### src/rtl/bcp_sequencer_if.sv
// Handshake and memory bus bundle for the BCP sequencer.
// master: sequencer side; slave: environment side (memory, init logic,
// check units, conflict analysis and variable selection).
interface bcp_sequencer_if #(
   parameter int unsigned ADDR_W    = 3,
   parameter int unsigned DATA_W    = 8,
   parameter int unsigned CHECK_NUM = 8
);
   logic                 system_initial_signal;
   logic                 initial_finish;
   logic                 bcp_request;
   logic                 mem_finish;
   logic [DATA_W-1:0]    mem_rdata;
   logic [CHECK_NUM-1:0] bcp_finish;
   logic [CHECK_NUM-1:0] bcp_conflict;
   logic                 conflict_done;
   logic                 select_var_finish;

   logic                 initial_request;
   logic                 mem_request;
   logic                 mem_read;
   logic [ADDR_W-1:0]    mem_addr;
   logic [DATA_W-1:0]    free_vec;
   logic [DATA_W-1:0]    assign_vec;
   logic [DATA_W-1:0]    clause_word;
   logic                 clause_we;
   logic                 bcp_start;
   logic                 conflict_analysis_request;
   logic                 select_var_request;
   logic                 busy;

   modport master (
      input  system_initial_signal, initial_finish, bcp_request, mem_finish,
             mem_rdata, bcp_finish, bcp_conflict, conflict_done,
             select_var_finish,
      output initial_request, mem_request, mem_read, mem_addr, free_vec,
             assign_vec, clause_word, clause_we, bcp_start,
             conflict_analysis_request, select_var_request, busy
   );

   modport slave (
      output system_initial_signal, initial_finish, bcp_request, mem_finish,
             mem_rdata, bcp_finish, bcp_conflict, conflict_done,
             select_var_finish,
      input  initial_request, mem_request, mem_read, mem_addr, free_vec,
             assign_vec, clause_word, clause_we, bcp_start,
             conflict_analysis_request, select_var_request, busy
   );
endinterface

### src/rtl/bcp_sequencer.sv
// BCP engine sequencer: INIT, fetch of free/assignment/clause words,
// parallel check collection across CHECK_NUM units, then hand-off to
// conflict analysis or variable selection.
// Optional: define BCP_TIMEOUT_EN to add a CHECK watchdog (TIMEOUT cycles)
// with a sticky timeout_err output.
module bcp_sequencer #(
   parameter int unsigned ADDR_W      = 3,
   parameter int unsigned DATA_W      = 8,
   parameter int unsigned CHECK_NUM   = 8,
   parameter int unsigned FETCH_WORDS = 4,
   parameter int unsigned TIMEOUT     = 255
) (
   input  logic clock,
   input  logic reset,
`ifdef BCP_TIMEOUT_EN
   output logic timeout_err,
`endif
   bcp_sequencer_if.master bus
);

   typedef enum logic [2:0] {
      S_IDLE, S_INIT, S_FETCH, S_CHECK, S_RESOLVE, S_CONFLICT, S_SELECT
   } state_t;

   localparam logic [ADDR_W-1:0] LAST_WORD = ADDR_W'(FETCH_WORDS - 1);

   if (FETCH_WORDS < 2 || FETCH_WORDS > (1 << ADDR_W) || TIMEOUT < 1) begin : g_bad_cfg
      $error("bcp_sequencer: FETCH_WORDS must be 2..2**ADDR_W and TIMEOUT >= 1");
   end

   state_t               state_q, state_nx;
   logic [ADDR_W-1:0]    cnt_q;
   logic [CHECK_NUM-1:0] done_q;
   logic                 conf_q;
   logic [DATA_W-1:0]    free_q, assign_q;
   logic                 start_q;

`ifdef BCP_TIMEOUT_EN
   localparam int unsigned TMO_W = (TIMEOUT > 1) ? $clog2(TIMEOUT) : 1;
   logic [TMO_W-1:0] tmo_q;
   logic             err_q;
`endif

   // State register
   always_ff @(posedge clock or negedge reset) begin
      if (!reset) state_q <= S_IDLE;
      else        state_q <= state_nx;
   end

   // Next-state decode and Moore/fetch-path outputs
   always_comb begin
      state_nx                      = state_q;
      bus.initial_request           = 1'b0;
      bus.mem_request               = 1'b0;
      bus.mem_read                  = 1'b0;
      bus.mem_addr                  = '0;
      bus.clause_word               = '0;
      bus.clause_we                 = 1'b0;
      bus.conflict_analysis_request = 1'b0;
      bus.select_var_request        = 1'b0;
      bus.busy                      = (state_q != S_IDLE);
      bus.bcp_start                 = start_q;
      bus.free_vec                  = free_q;
      bus.assign_vec                = assign_q;
      case (state_q)
         S_IDLE: begin
            if (bus.system_initial_signal) state_nx = S_INIT;
            else if (bus.bcp_request)      state_nx = S_FETCH;
         end
         S_INIT: begin
            bus.initial_request = 1'b1;
            if (bus.initial_finish) state_nx = S_IDLE;
         end
         S_FETCH: begin
            bus.mem_request = 1'b1;
            bus.mem_read    = 1'b1;
            bus.mem_addr    = cnt_q;
            if (bus.mem_finish && cnt_q > ADDR_W'(1)) begin
               bus.clause_we   = 1'b1;
               bus.clause_word = bus.mem_rdata;
            end
            if (bus.mem_finish && cnt_q == LAST_WORD) state_nx = S_CHECK;
         end
         S_CHECK: begin
            // Current-cycle finishes are OR-ed in so an all-at-once finish exits immediately
            if (&(done_q | bus.bcp_finish)) state_nx = S_RESOLVE;
`ifdef BCP_TIMEOUT_EN
            else if (tmo_q == TMO_W'(TIMEOUT - 1)) state_nx = S_IDLE;
`endif
         end
         S_RESOLVE: state_nx = conf_q ? S_CONFLICT : S_SELECT;
         S_CONFLICT: begin
            bus.conflict_analysis_request = 1'b1;
            if (bus.conflict_done) state_nx = S_IDLE;
         end
         S_SELECT: begin
            bus.select_var_request = 1'b1;
            if (bus.select_var_finish) state_nx = S_IDLE;
         end
         default: state_nx = S_IDLE;
      endcase
   end

   // Fetch counter, latched vectors, done mask, conflict flag, start pulse
   always_ff @(posedge clock or negedge reset) begin
      if (!reset) begin
         cnt_q    <= '0;
         done_q   <= '0;
         conf_q   <= 1'b0;
         free_q   <= '0;
         assign_q <= '0;
         start_q  <= 1'b0;
      end else begin
         start_q <= (state_q == S_FETCH) && (state_nx == S_CHECK);
         case (state_q)
            S_IDLE: begin
               if (!bus.system_initial_signal && bus.bcp_request) begin
                  cnt_q  <= '0;
                  done_q <= '0;
                  conf_q <= 1'b0;
               end
            end
            S_FETCH: begin
               if (bus.mem_finish) begin
                  if (cnt_q == '0)          free_q   <= bus.mem_rdata;
                  if (cnt_q == ADDR_W'(1))  assign_q <= bus.mem_rdata;
                  cnt_q <= cnt_q + ADDR_W'(1);
               end
            end
            S_CHECK: begin
               done_q <= done_q | bus.bcp_finish;
               conf_q <= conf_q | (|(bus.bcp_conflict & bus.bcp_finish));
            end
            default: ;
         endcase
      end
   end

`ifdef BCP_TIMEOUT_EN
   // CHECK watchdog: counter idles at zero outside CHECK; error is sticky
   always_ff @(posedge clock or negedge reset) begin
      if (!reset) begin
         tmo_q <= '0;
         err_q <= 1'b0;
      end else begin
         if (state_q != S_CHECK) tmo_q <= '0;
         else                    tmo_q <= tmo_q + TMO_W'(1);
         if (state_q == S_CHECK && state_nx == S_IDLE) err_q <= 1'b1;
      end
   end

   assign timeout_err = err_q;
`endif

endmodule

### src/flat_wrapper.sv
// flat-port wrapper written by rule: the top's interface ports become plain ports
module bcp_sequencer_flat 
#(
   parameter int unsigned ADDR_W      = 3,
   parameter int unsigned DATA_W      = 8,
   parameter int unsigned CHECK_NUM   = 8,
   parameter int unsigned FETCH_WORDS = 4,
   parameter int unsigned TIMEOUT     = 255
)
  (clock, reset, bus_system_initial_signal, bus_initial_finish, bus_bcp_request, bus_mem_finish, bus_mem_rdata, bus_bcp_finish, bus_bcp_conflict, bus_conflict_done, bus_select_var_finish, bus_initial_request, bus_mem_request, bus_mem_read, bus_mem_addr, bus_free_vec, bus_assign_vec, bus_clause_word, bus_clause_we, bus_bcp_start, bus_conflict_analysis_request, bus_select_var_request, bus_busy);
  bcp_sequencer_if #(.ADDR_W(ADDR_W), .DATA_W(DATA_W), .CHECK_NUM(CHECK_NUM)) bus_i ();
  input  logic clock;
  input  logic reset;
  input wire logic [$bits(bus_i.system_initial_signal)-1:0] bus_system_initial_signal;
  input wire logic [$bits(bus_i.initial_finish)-1:0] bus_initial_finish;
  input wire logic [$bits(bus_i.bcp_request)-1:0] bus_bcp_request;
  input wire logic [$bits(bus_i.mem_finish)-1:0] bus_mem_finish;
  input wire logic [$bits(bus_i.mem_rdata)-1:0] bus_mem_rdata;
  input wire logic [$bits(bus_i.bcp_finish)-1:0] bus_bcp_finish;
  input wire logic [$bits(bus_i.bcp_conflict)-1:0] bus_bcp_conflict;
  input wire logic [$bits(bus_i.conflict_done)-1:0] bus_conflict_done;
  input wire logic [$bits(bus_i.select_var_finish)-1:0] bus_select_var_finish;
  output wire logic [$bits(bus_i.initial_request)-1:0] bus_initial_request;
  output wire logic [$bits(bus_i.mem_request)-1:0] bus_mem_request;
  output wire logic [$bits(bus_i.mem_read)-1:0] bus_mem_read;
  output wire logic [$bits(bus_i.mem_addr)-1:0] bus_mem_addr;
  output wire logic [$bits(bus_i.free_vec)-1:0] bus_free_vec;
  output wire logic [$bits(bus_i.assign_vec)-1:0] bus_assign_vec;
  output wire logic [$bits(bus_i.clause_word)-1:0] bus_clause_word;
  output wire logic [$bits(bus_i.clause_we)-1:0] bus_clause_we;
  output wire logic [$bits(bus_i.bcp_start)-1:0] bus_bcp_start;
  output wire logic [$bits(bus_i.conflict_analysis_request)-1:0] bus_conflict_analysis_request;
  output wire logic [$bits(bus_i.select_var_request)-1:0] bus_select_var_request;
  output wire logic [$bits(bus_i.busy)-1:0] bus_busy;
  assign bus_i.system_initial_signal = bus_system_initial_signal;
  assign bus_i.initial_finish = bus_initial_finish;
  assign bus_i.bcp_request = bus_bcp_request;
  assign bus_i.mem_finish = bus_mem_finish;
  assign bus_i.mem_rdata = bus_mem_rdata;
  assign bus_i.bcp_finish = bus_bcp_finish;
  assign bus_i.bcp_conflict = bus_bcp_conflict;
  assign bus_i.conflict_done = bus_conflict_done;
  assign bus_i.select_var_finish = bus_select_var_finish;
  assign bus_initial_request = bus_i.initial_request;
  assign bus_mem_request = bus_i.mem_request;
  assign bus_mem_read = bus_i.mem_read;
  assign bus_mem_addr = bus_i.mem_addr;
  assign bus_free_vec = bus_i.free_vec;
  assign bus_assign_vec = bus_i.assign_vec;
  assign bus_clause_word = bus_i.clause_word;
  assign bus_clause_we = bus_i.clause_we;
  assign bus_bcp_start = bus_i.bcp_start;
  assign bus_conflict_analysis_request = bus_i.conflict_analysis_request;
  assign bus_select_var_request = bus_i.select_var_request;
  assign bus_busy = bus_i.busy;
  bcp_sequencer #(.ADDR_W(ADDR_W), .DATA_W(DATA_W), .CHECK_NUM(CHECK_NUM), .FETCH_WORDS(FETCH_WORDS), .TIMEOUT(TIMEOUT)) u_core (.clock(clock), .reset(reset), .bus(bus_i));
endmodule
### config.mk
export PLATFORM = asap7
export DESIGN_NAME = bcp_sequencer_flat
export DESIGN_NICKNAME = d
export VERILOG_FILES = /design/src/rtl/bcp_sequencer_if.sv /design/src/rtl/bcp_sequencer.sv /design/src/flat_wrapper.sv
export SDC_FILE = /design/constraint.sdc
export NUM_CORES = 1
export LEC_CHECK = 0
export BUFFER_PORTS_ARGS = -buffer_cell BUFx2_ASAP7_75t_R
export CAP_MARGIN = 20
export CORE_ASPECT_RATIO = 0.9
export CORE_MARGIN = 2.5
export CORE_UTILIZATION = 56
export CORNER = TC
export CTS_CLUSTER_DIAMETER = 20
export CTS_CLUSTER_SIZE = 14
export DETAILED_ROUTE_END_ITERATION = 16
export GPL_TIMING_DRIVEN = 0
export HOLD_SLACK_MARGIN = 10.0
export PLACE_DENSITY = 0.85
export SLEW_MARGIN = 20
export SYNTH_ARGS = -nofsm -noshare
export SYNTH_HDL_FRONTEND = slang
export SYNTH_SLANG_ARGS = --single-unit
### constraint.sdc
# times in ps, capacitances in fF
create_clock -name clock -period 600 [get_ports clock]
set_clock_uncertainty 10 [all_clocks]
set_input_delay 120 -clock clock [delete_from_list [all_inputs] [get_ports clock]]
set_output_delay 120 -clock clock [all_outputs]
set_load 1 [all_outputs]
==> results of run 1 <==
## metal layers
layer  GRT usage [%]  vias to the layer above  routed length [um]
M2              10.4                     1075                 217
M6                 0                        0                   0
M5              2.00                        0                  36
M4              3.70                       36                  90
M1                 -                      799                   -
M7                 0                        -                   0
M3              9.44                      161                 265
## worst max path at each step
stage	startpoint	end	slack [ps]	depth (start not counted)
4_1_cts	u_core.state_q[0]	bus_clause_word[3]	172	6
6_report	u_core.state_q[0]	bus_clause_word[0]	172	6
2_1_floorplan	bus_mem_finish	bus_clause_word[0]	232	5
3_3_place_gp	bus_mem_finish	bus_clause_word[6]	190	7
5_1_grt	u_core.state_q[0]	bus_clause_word[0]	163	6
3_5_place_dp	bus_mem_finish	bus_clause_word[3]	188	7
## flip-flops by register name, summed over array words and instances, names as in the netlist
signal,count
u_core.bus.assign_vec,8
u_core.bus.free_vec,8
u_core.done_q,8
u_core.cnt_q,3
u_core.state_q,3
u_core.bus.bcp_start,1
u_core.conf_q,1
## per-stage QoR
stage          hold slack [ps]  power (mW)
2_1_floorplan             44.7       0.250
3_3_place_gp              47.3       0.296
3_5_place_dp              47.2       0.298
4_1_cts                   46.1       0.332
5_1_grt                   48.0       0.343
6_report                  45.4       0.330
## cells in the mapped netlist
| library cell | instances |
|---|---|
| AO21x1 | 6 |
| BUFx12f | 1 |
| AO221x1 | 4 |
| TIEHIx1 | 1 |
| BUFx3 | 2 |
| AND4x1 | 1 |
| OAI22x1 | 1 |
| DFFASRHQNx1 | 32 |
| OR3x1 | 4 |
| AND3x4 | 1 |
| NAND2x2 | 1 |
| OR4x1 | 2 |
| AO32x1 | 1 |
| OA21x2 | 11 |
| OR5x1 | 1 |
| INVx1 | 34 |
| NAND3x1 | 1 |
| AOI21x1 | 8 |
| AO21x2 | 7 |
| OA211x2 | 3 |
| BUFx6f | 3 |
| AND5x1 | 1 |
| NAND2x1 | 18 |
| AO222x2 | 1 |
| BUFx2 | 4 |
| AND3x1 | 17 |
| INVx4 | 2 |
| INVx3 | 2 |
| BUFx4f | 1 |
| AO22x1 | 5 |
| AND2x2 | 14 |
## worst reg2reg max path, stage by stage, from the launching register on
cell and delay [ps]:
DFFASRHQNx1 88, INVx3 27, OR5x1 56, BUFx6f 26
BUFx12f 22, NAND2x1 11, OA21x2 23
## power breakdown
group | switching, mW | internal (mW)
clock | 0.0246 | 0.0112
combinational | 0.0801 | 0.0898
sequential | 0.0200 | 0.104
total | 0.125 | 0.205
## layout make-up
class                      count  area [um^2]  area share (%)
tap                           46         1.34            3.90
inverter                      38         1.81            5.25
tie                           32         1.40            4.07
buffer                        11         1.28            3.73
multi-input combinational    108         11.0            32.0
clock inverter                 3        0.277           0.805
clock buffer                   5        0.365            1.06
timing repair buffer          66         4.81            14.0
sequential                    32         12.1            35.2
## kinds of logic after synthesis
| group | after synthesis | synth area share, % |
|---|---|---|
| AO/OA/AOI/OAI | 47 | 20.3 |
| buffers and inverters | 49 | 11.8 |
| flip-flops | 32 | 46.2 |
| other | 1 | 0.166 |
| AND/OR/NAND/NOR | 61 | 21.6 |
==> results.md, run 1 <==
- Hold path cells: 1
- Outcome: complete, no violations
- Vias in the first global route: 1865
- FF-to-FF End: u_core.bus.free_vec[7]
- Placeable core region: 44.6 um^2
- Tcrit/Tclk final: 71.4%
- First-pass iteration count of the detailed router: 4
- DIE AREA: 141 um^2
- CTS max path bufs: 2
- Min-delay src: u_core.done_q[4]
- DR DRC count: 0
- HP Class: reg -> reg
- Clk slew on worst S/H paths: 35 ps
- DR vias: 2071
- Most frequent cells in the layout: 75 x BUFx2, 34 x INVx1, 32 x DFFASRHQNx1, 32 x TIEHIx1, 18 x NAND2x1
- Final core utilization: 77.2%
- Cell area after synthesis: 26.3 um^2
- DRT iter0 DRCs: 57
- Largest net degree at the start of global routing: 33
- CTS Hold Bufs: 0
- CTS Buf Count: 5
- Worst-path cell chain: AND2x2 > AND3x1 > OA21x2 > BUFx2 > AND2x2 > BUFx2
- Routability cong.: 0.545
- Place WS: 188 ps
- R2r setup slk: 321 ps
- R2r worst-path depth: 6
- WL per Instance: 1.79 um
- Slowest CP cell: DFFASRHQNx1
- Post-cts resize count: 0
- Fin. Hold Viols: 0
- First-pass GRT wire length: 934 um
- PortBufs: 66
- RSZ-0062 raised after global routing: no
- Worst slew pin tran: 140 ps
- Area contributors post-synth: DFFASRHQNx1 46%, NAND2x1 6.0%, AND3x1 5.7%
- Req. time, crit path: 470 ps
- Initial core utilization: 58.9%
- Post-DRT Antenna Nets: 0
- F_max: 2.34 GHz
- Worst VDD drop: 3.83 mV
- Worst setup SP type: flip-flop
- Clk root buf: BUFx2
- Mapped Cells: 190
- TritonCTS clock tree: done
- Commonest non-fill, non-tap cell in the layout: BUFx2
- Synth area leader: DFFASRHQNx1
- Row count: 23
- Syn Area/Cell: 0.138 um^2
- Placement Cell Area: 33.8 um^2
- HPWL after DPL: 510 um
- Fin. max-slew vios: 0
- Yosys warns: 1
- Yosys top cell area share: 46.2%
- Post-CTS setup buffer count: 0
- Sequential element share of the synthesized area: 46.2%
- Maximum capacitance violations: 0
- Total track usage: 5.18%
- Cell Count, Final, Fillers Out: 341
- Crit path kind: reg -> out
- Critical path capture point type: output pin
- Die height: 11.5 um
- Worst r2r src: u_core.state_q[0]
- Synth unique cells: 31
- Tmin final: 428 ps
- Rel. slew slack: 56.2%
- I/O pin total: 67
- Final setup viols: 0
- WP data arrival: 298 ps
- Hold EP: u_core.done_q[4]
- #FFs+latches synth: 32
- H-tree levels: 2
- Slowest Stage Delay on Critical Path: 88 ps
- Cell family with most CP delay: flip-flops
- Power Dens Cells: 9580 nW/um^2
- Worst skew pair latency: 53 ps
- Placed cells: 333
- Post-route cell area: 34.4 um^2
- Clock sink total: 32
- Grt total ovfl: 0
- Drt total wl: 609 um
- Setup tns final: 0 ps
- Post-layout net count: 326
- CP bufs+invs: 2
- Area Growth Syn to Fin: 31.0%
- Final setup margin: 172 ps
- Leakage power figure: 25.6 nW
- Ant diodes: 0
- Layout cell share with drive strength beyond 1: 43.1%
- Crit Path Max Fanout: 9
- Vias per cell: 6.07
- Layout fillers: 228
- Die width: 12.2 um
(Power assumes the default switching activity.)
==> run 2, diff against run 1 <==
- CORE_UTILIZATION: 56 -> 47
- PLACE_DENSITY: 0.85 -> 0.76
- clock period: 600 -> 346 ps (I/O delays scaled with it)
==> run 2 against run 1 <==
  * Final cell count grew 2.3%
  * Flip-flop and latch count is the same
  * Clock-buffer cell count grew 3
  * Setup slack lost 160 ps
==> results.md, run 2 (synthesized netlist as in run 1, its figures left out) <==
- Worst slew pin tran: 140 ps (+0.251 ps)
- Commonest non-fill, non-tap cell in the layout: BUFx2
- Fin. Hold Viols: 0 (unchanged)
- Worst-path cell chain: BUFx6f > INVx3 > AND3x4 > OA21x2 > AND2x2 > BUFx2
- First-pass iteration count of the detailed router: 4 (unchanged)
- Placement Cell Area: 33.9 um^2 (+0.35%)
- Post-DRT Antenna Nets: 0 (unchanged)
- DR DRC count: 0 (unchanged)
- Clock sink total: 32 (unchanged)
- Clk root buf: BUFx2
- TritonCTS clock tree: done
- Final setup margin: 9.66 ps (-162 ps)
- R2r setup slk: 77 ps (-243 ps)
- Ant diodes: 0 (unchanged)
- Initial core utilization: 49.7% (-9.2 points)
- DRT iter0 DRCs: 35 (-39%)
- DR vias: 2081 (+0.48%)
- First-pass GRT wire length: 1000 um (+7.3%)
- WP data arrival: 257 ps (-41 ps)
- Vias per cell: 5.96 (-1.8%)
- Die height: 12.1 um (+5.2%)
- Place WS: 31.4 ps (-156 ps)
- Cell family with most CP delay: flip-flops
- Worst VDD drop: 3.35 mV (-13%)
- CTS Buf Count: 5 (unchanged)
- Placeable core region: 52.9 um^2 (+19%)
- FF-to-FF End: u_core.bus.free_vec[7]
- Maximum capacitance violations: 0 (unchanged)
- Power Dens Cells: 16900 nW/um^2 (+76%)
- Setup tns final: 0 ps (unchanged)
- Slowest CP cell: DFFASRHQNx1
- Crit Path Max Fanout: 7 (-2)
- Tmin final: 336 ps
- Rel. slew slack: 56.1% (-0.079 points)
- Die width: 12.9 um (+5.4%)
- Outcome: complete, no violations
- DIE AREA: 156 um^2 (+11%)
- Final setup viols: 0 (unchanged)
- CP bufs+invs: 3 (+1)
- Vias in the first global route: 1931 (+3.5%)
- Grt total ovfl: 0 (unchanged)
- HP Class: in -> async
- R2r worst-path depth: 7 (+1)
- Total power: 0.592 mW (+79%)
- Post-layout net count: 330 (+1.2%)
- Critical path capture point type: output pin
- Largest net degree at the start of global routing: 33 (unchanged)
- CTS Hold Bufs: 0 (unchanged)
- Fin. max-slew vios: 0 (unchanged)
- HPWL after DPL: 530 um (+3.8%)
- Drt total wl: 660 um (+8.4%)
- Routability cong.: 0.536 (-1.6%)
- H-tree levels: 2 (unchanged)
- Tcrit/Tclk final: 97.2%
- Slowest Stage Delay on Critical Path: 65 ps (-23 ps)
- Row count: 25 (+8.7%)
- WL per Instance: 1.89 um (+5.9%)
- Most frequent cells in the layout: 76 x BUFx2, 34 x INVx1, 32 x DFFASRHQNx1, 32 x TIEHIx1, 18 x NAND2x1
- Total track usage: 5.14% (-0.041 points)
- I/O pin total: 67 (unchanged)
- Worst r2r src: u_core.state_q[0]
- Leakage power figure: 26.4 nW (+2.8%)
- Area Growth Syn to Fin: 33.6%
- PortBufs: 66 (unchanged)
- Post-route cell area: 35.1 um^2 (+2.0%)
- F_max: 2.97 GHz
- Layout cell share with drive strength beyond 1: 44.1% (+1.1 points)
- CTS max path bufs: 2 (unchanged)
- Clk slew on worst S/H paths: 29 ps (-6 ps)
- Worst skew pair latency: 51 ps (-2 ps)
- Worst setup SP type: flip-flop
- Req. time, crit path: 267 ps (-203 ps)
- Crit path kind: reg -> out
-- run 2: cell count changes in the layout (fill, tap and decap cells not counted), sizes merged --
| cell | change |
|---|---|
| BUF | +6 |
| INV | -3 |
| OA21 | +1 |
-- run 2: worst register-to-register path: cells and delay by family (launching register included) --
kind	cells	stage delay, ps
flops	1	63
buf+inv	4	92
simple gates	2	64
compound gates	1	23
-- run 2: cell type report --
| class | instances | area (um^2) |
|---|---|---|
| tie | 32 | 1.40 |
| multi-input combinational | 109 | 11.2 |
| tap | 50 | 1.46 |
| clock buffer | 8 | 0.685 |
| sequential | 32 | 12.1 |
| buffer | 10 | 1.24 |
| inverter | 38 | 1.81 |
| timing repair buffer | 70 | 5.16 |
| fill | 321 | 17.7 |
-- run 2: worst max path at each step --
| stage | from | to | slack [ps] | cells after the start |
|---|---|---|---|---|
| 2_1_floorplan | u_core.state_q[0] | bus_clause_word[0] | 63 | 5 |
| 3_3_place_gp | u_core.state_q[0] | bus_clause_word[1] | 33 | 6 |
| 3_5_place_dp | u_core.state_q[0] | bus_clause_word[7] | 31 | 6 |
| 4_1_cts | u_core.state_q[1] | bus_clause_word[7] | 6 | 6 |
| 5_1_grt | u_core.state_q[1] | bus_clause_word[3] | -1 | 6 |
| 6_report | u_core.state_q[1] | bus_clause_word[3] | 10 | 6 |
-- run 2: per-stage QoR --
step | hold WS, ps | util [%] | cells
after floorplan | 38.0 | - | 221
after global placement | 47.0 | 64.1 | 337
after detailed placement | 47.2 | 64.1 | 337
after CTS | 28.0 | 65.9 | 346
after global routing | 25.1 | 66.4 | 349
final | 24.5 | 66.4 | 349
-- run 2: power by group --
part / switching, mW / internal, mW / total (mW) / leakage, nW
Clock: 0.0350 / 0.0299 / 0.0649 / 0.716
Combinational: 0.148 / 0.166 / 0.315 / 20.1
Sequential: 0.0315 / 0.181 / 0.212 / 5.57
Total: 0.215 / 0.377 / 0.592 / 26.4
-- run 2: per-layer routing --
layer  part of all wire (%)  GRT usage, %  wire length [um]
M2                       35          10.6               231
M3                       45          9.18               296
M4                       14          3.17                92
M5                      6.1          2.42                40
M6                        0             0                 0
M7                        0             0                 0
-- run 2: timing repair --
| item | 4_1_cts | 5_1_grt |
|---|---|---|
| setup buffers | 1 | 3 |
| resized for setup | 1 | 1 |
| endpoints found under the hold margin | 0 | 0 |
| endpoints found under the setup margin | 9 | 8 |
| cloned | 1 | 0 |
| pin swaps | 0 | 0 |
==> run 3, diff against run 2 <==
- CORE_ASPECT_RATIO: 0.9 -> 0.7
- PLACE_DENSITY: 0.76 -> 0.82
==> run 3 against run 2 <==
  * Via count up 3.4%
  * Global-route usage down 0.055 points
  * Maximum frequency down 0.46%
  * Setup slack worse by 1.6 ps
  * Sequential share of layout area up 0.36 points
  * Cell area down 1.0%
  * Worst hold slack better by 0.078 ps
  * Critical path depth unchanged
  * First-iteration DRC count up 120%
  * Total power down 0.30%
  * Sequential power about the same
==> results.md, run 3 (synthesized netlist as in run 1, its figures left out) <==
- Req. time, crit path: 267 ps (about the same)
- Grt total ovfl: 0 (unchanged)
- DIE AREA: 157 um^2 (+0.69%)
- First-pass GRT wire length: 1010 um (+0.50%)
- Most used routing layer: M2
- Ant diodes: 0 (unchanged)
- Final setup viols: 0 (unchanged)
- RSZ-0062 raised after global routing: no
- Layout fillers: 290 (-9.7%)
- Die width: 13.9 um (+8.2%)
- Slowest Stage Delay on Critical Path: 64 ps (about the same)
- Routability cong.: 0.571 (+6.5%)
- Clk root buf: BUFx2
- F_max: 2.96 GHz (-0.46%)
- Clock sink total: 32 (unchanged)
- M4 Use GR: 2.33% (-0.84 points)
- Cell family with most CP delay: flip-flops
- Row count: 22 (-12%)
- WL per Instance: 1.97 um (+4.4%)
- H-tree levels: 2 (unchanged)
- DR DRC count: 0 (unchanged)
- Layout cell share with drive strength beyond 1: 44.0% (-0.19 points)
- Vias in the first global route: 2011 (+4.1%)
- Placeable core region: 52.6 um^2 (-0.47%)
- Clk pwr share: 11.1% (about the same)
- WP data arrival: 259 ps (+2 ps)
- Maximum capacitance violations: 0 (unchanged)
- Largest net degree at the start of global routing: 33 (unchanged)
- Vias per cell: 6.29 (+5.5%)
- Switching part of the total: 36.6% (+0.28 points)
- M3 Track Usage GR: 9.57% (+0.38 points)
- CP bufs+invs: 3 (unchanged)
- Setup tns final: 0 ps (unchanged)
- PortBufs: 66 (unchanged)
- Drt total wl: 675 um (+2.3%)
- Worst-path cell chain: BUFx6f > INVx3 > AND3x2 > OA21x2 > AND2x2 > BUFx2
- Cell Count, Final, Fillers Out: 342 (-2.0%)
- Tcrit/Tclk final: 97.7% (+0.45 points)
- Outcome: complete, no violations
- Area Growth Syn to Fin: 32.2%
- Most frequent cells in the layout: 76 x BUFx2, 34 x INVx1, 32 x DFFASRHQNx1, 32 x TIEHIx1, 18 x NAND2x1
- Rel. slew slack: 53.4% (-2.7 points)
- Worst VDD drop: 5.85 mV (+74%)
- Post-layout net count: 329 (-0.30%)
- Post-DRT Antenna Nets: 0 (unchanged)
- Worst skew pair latency: 51 ps (about the same)
- Total track usage: 5.08% (-0.055 points)
- CTS max path bufs: 2 (unchanged)
- Initial core utilization: 49.9% (+0.23 points)
- Die height: 11.3 um (-6.9%)
- Crit Path Max Fanout: 7 (unchanged)
- Leakage power figure: 26.1 nW (-0.80%)
- DR vias: 2151 (+3.4%)
- Combinational share of power: 53.0% (-0.2 points)
- Commonest non-fill, non-tap cell in the layout: BUFx2
- HP Class: in -> async
- Power Dens Cells: 17000 nW/um^2 (+0.75%)
- DRT iter0 DRCs: 78 (+120%)
- Clk slew on worst S/H paths: 28 ps (about the same)
- Tmin final: 338 ps (+1.55 ps)
- First-pass iteration count of the detailed router: 4 (unchanged)
- Internal power: 0.374 mW (-0.73%)
- TritonCTS clock tree: done
- Worst setup SP type: flip-flop
- Slowest CP cell: DFFASRHQNx1
- HPWL after DPL: 542 um (+2.4%)
- Placed cells: 331 (-1.8%)
- Crit path kind: reg -> out
- I/O pin total: 67 (unchanged)
- Critical path capture point type: output pin
- Fin. Hold Viols: 0 (unchanged)
- Sequential share of power: 36.0% (+0.2 points)
- Fin. max-slew vios: 0 (unchanged)
- Switching power: 0.216 mW (+0.47%)
- CTS Buf Count: 5 (unchanged)
- M2 usage: 9.82% (-0.75 points)
- Worst slew pin tran: 149 ps (+8.69 ps)
## run 3: cell count changes in the layout (fill, tap and decap cells not counted), sizes merged
cell	before	now
BUF	88	87
## run 3: final cells by class
type	instances	area, um^2	area share, %
Buffer	10	1.24	3.57
Tie cell	32	1.40	4.03
Multi-Input combinational cell	109	11.1	32.0
Tap cell	44	1.28	3.69
Inverter	38	1.81	5.20
Timing Repair Buffer	69	5.07	14.6
Sequential cell	32	12.1	34.9
Clock buffer	8	0.685	1.97
## run 3: power groups by stage
stage	combinational [mW]	clock (mW)	sequential [mW]
after CTS	0.309	0.0655	0.212
final	0.313	0.0653	0.212
after detailed placement	0.301	0	0.218
after global placement	0.298	0	0.217
after global routing	0.328	0.0692	0.215
after floorplan	0.219	0	0.214
## run 3: final timing paths
check | cells after the start | slack [ps] | from | to
worst max-delay path | 6 | 8 | u_core.state_q[1] | bus_clause_word[6]
worst min-delay path | 1 | 25 | reset | u_core.done_q[4]
worst max register to register | 7 | 75 | u_core.state_q[0] | u_core.bus.free_vec[6]
worst min register to register | 1 | 46 | u_core.done_q[2] | u_core.done_q[2]
max in group asynchronous | 1 | 261 | reset | u_core.conf_q
min in group clock | 2 | 28 | bus_mem_rdata[0] | u_core.bus.assign_vec[0]
## run 3: layer usage
metal	part of all wire [%]	routed length, um
M7	0	0
M3	45	306
M5	11	71
M2	33	221
M6	0	0
M4	11	75
## run 3: stage by stage
step	hold WS, ps	utilization (%)	power [mW]	setup WS (ps)	area (um^2)
CTS	28.8	65.6	0.586	0.0279	34.5
finish	24.6	66.0	0.590	8.11	34.7
global placement	46.5	64.1	0.515	34.7	33.7
global route	24.9	66.0	0.612	0.260	34.7
detailed placement	47.0	64.1	0.519	33.2	33.7
floorplan	38.0	-	0.433	62.6	27.6
## run 3: what timing repair did
action                     in CTS  in global routing
hold buffers                    0                  0
setup endpoints to repair       9                  8
gates cloned                    1                  0
pin swaps                       0                  0
setup buffers                   1                  2
resized for setup               0                  2
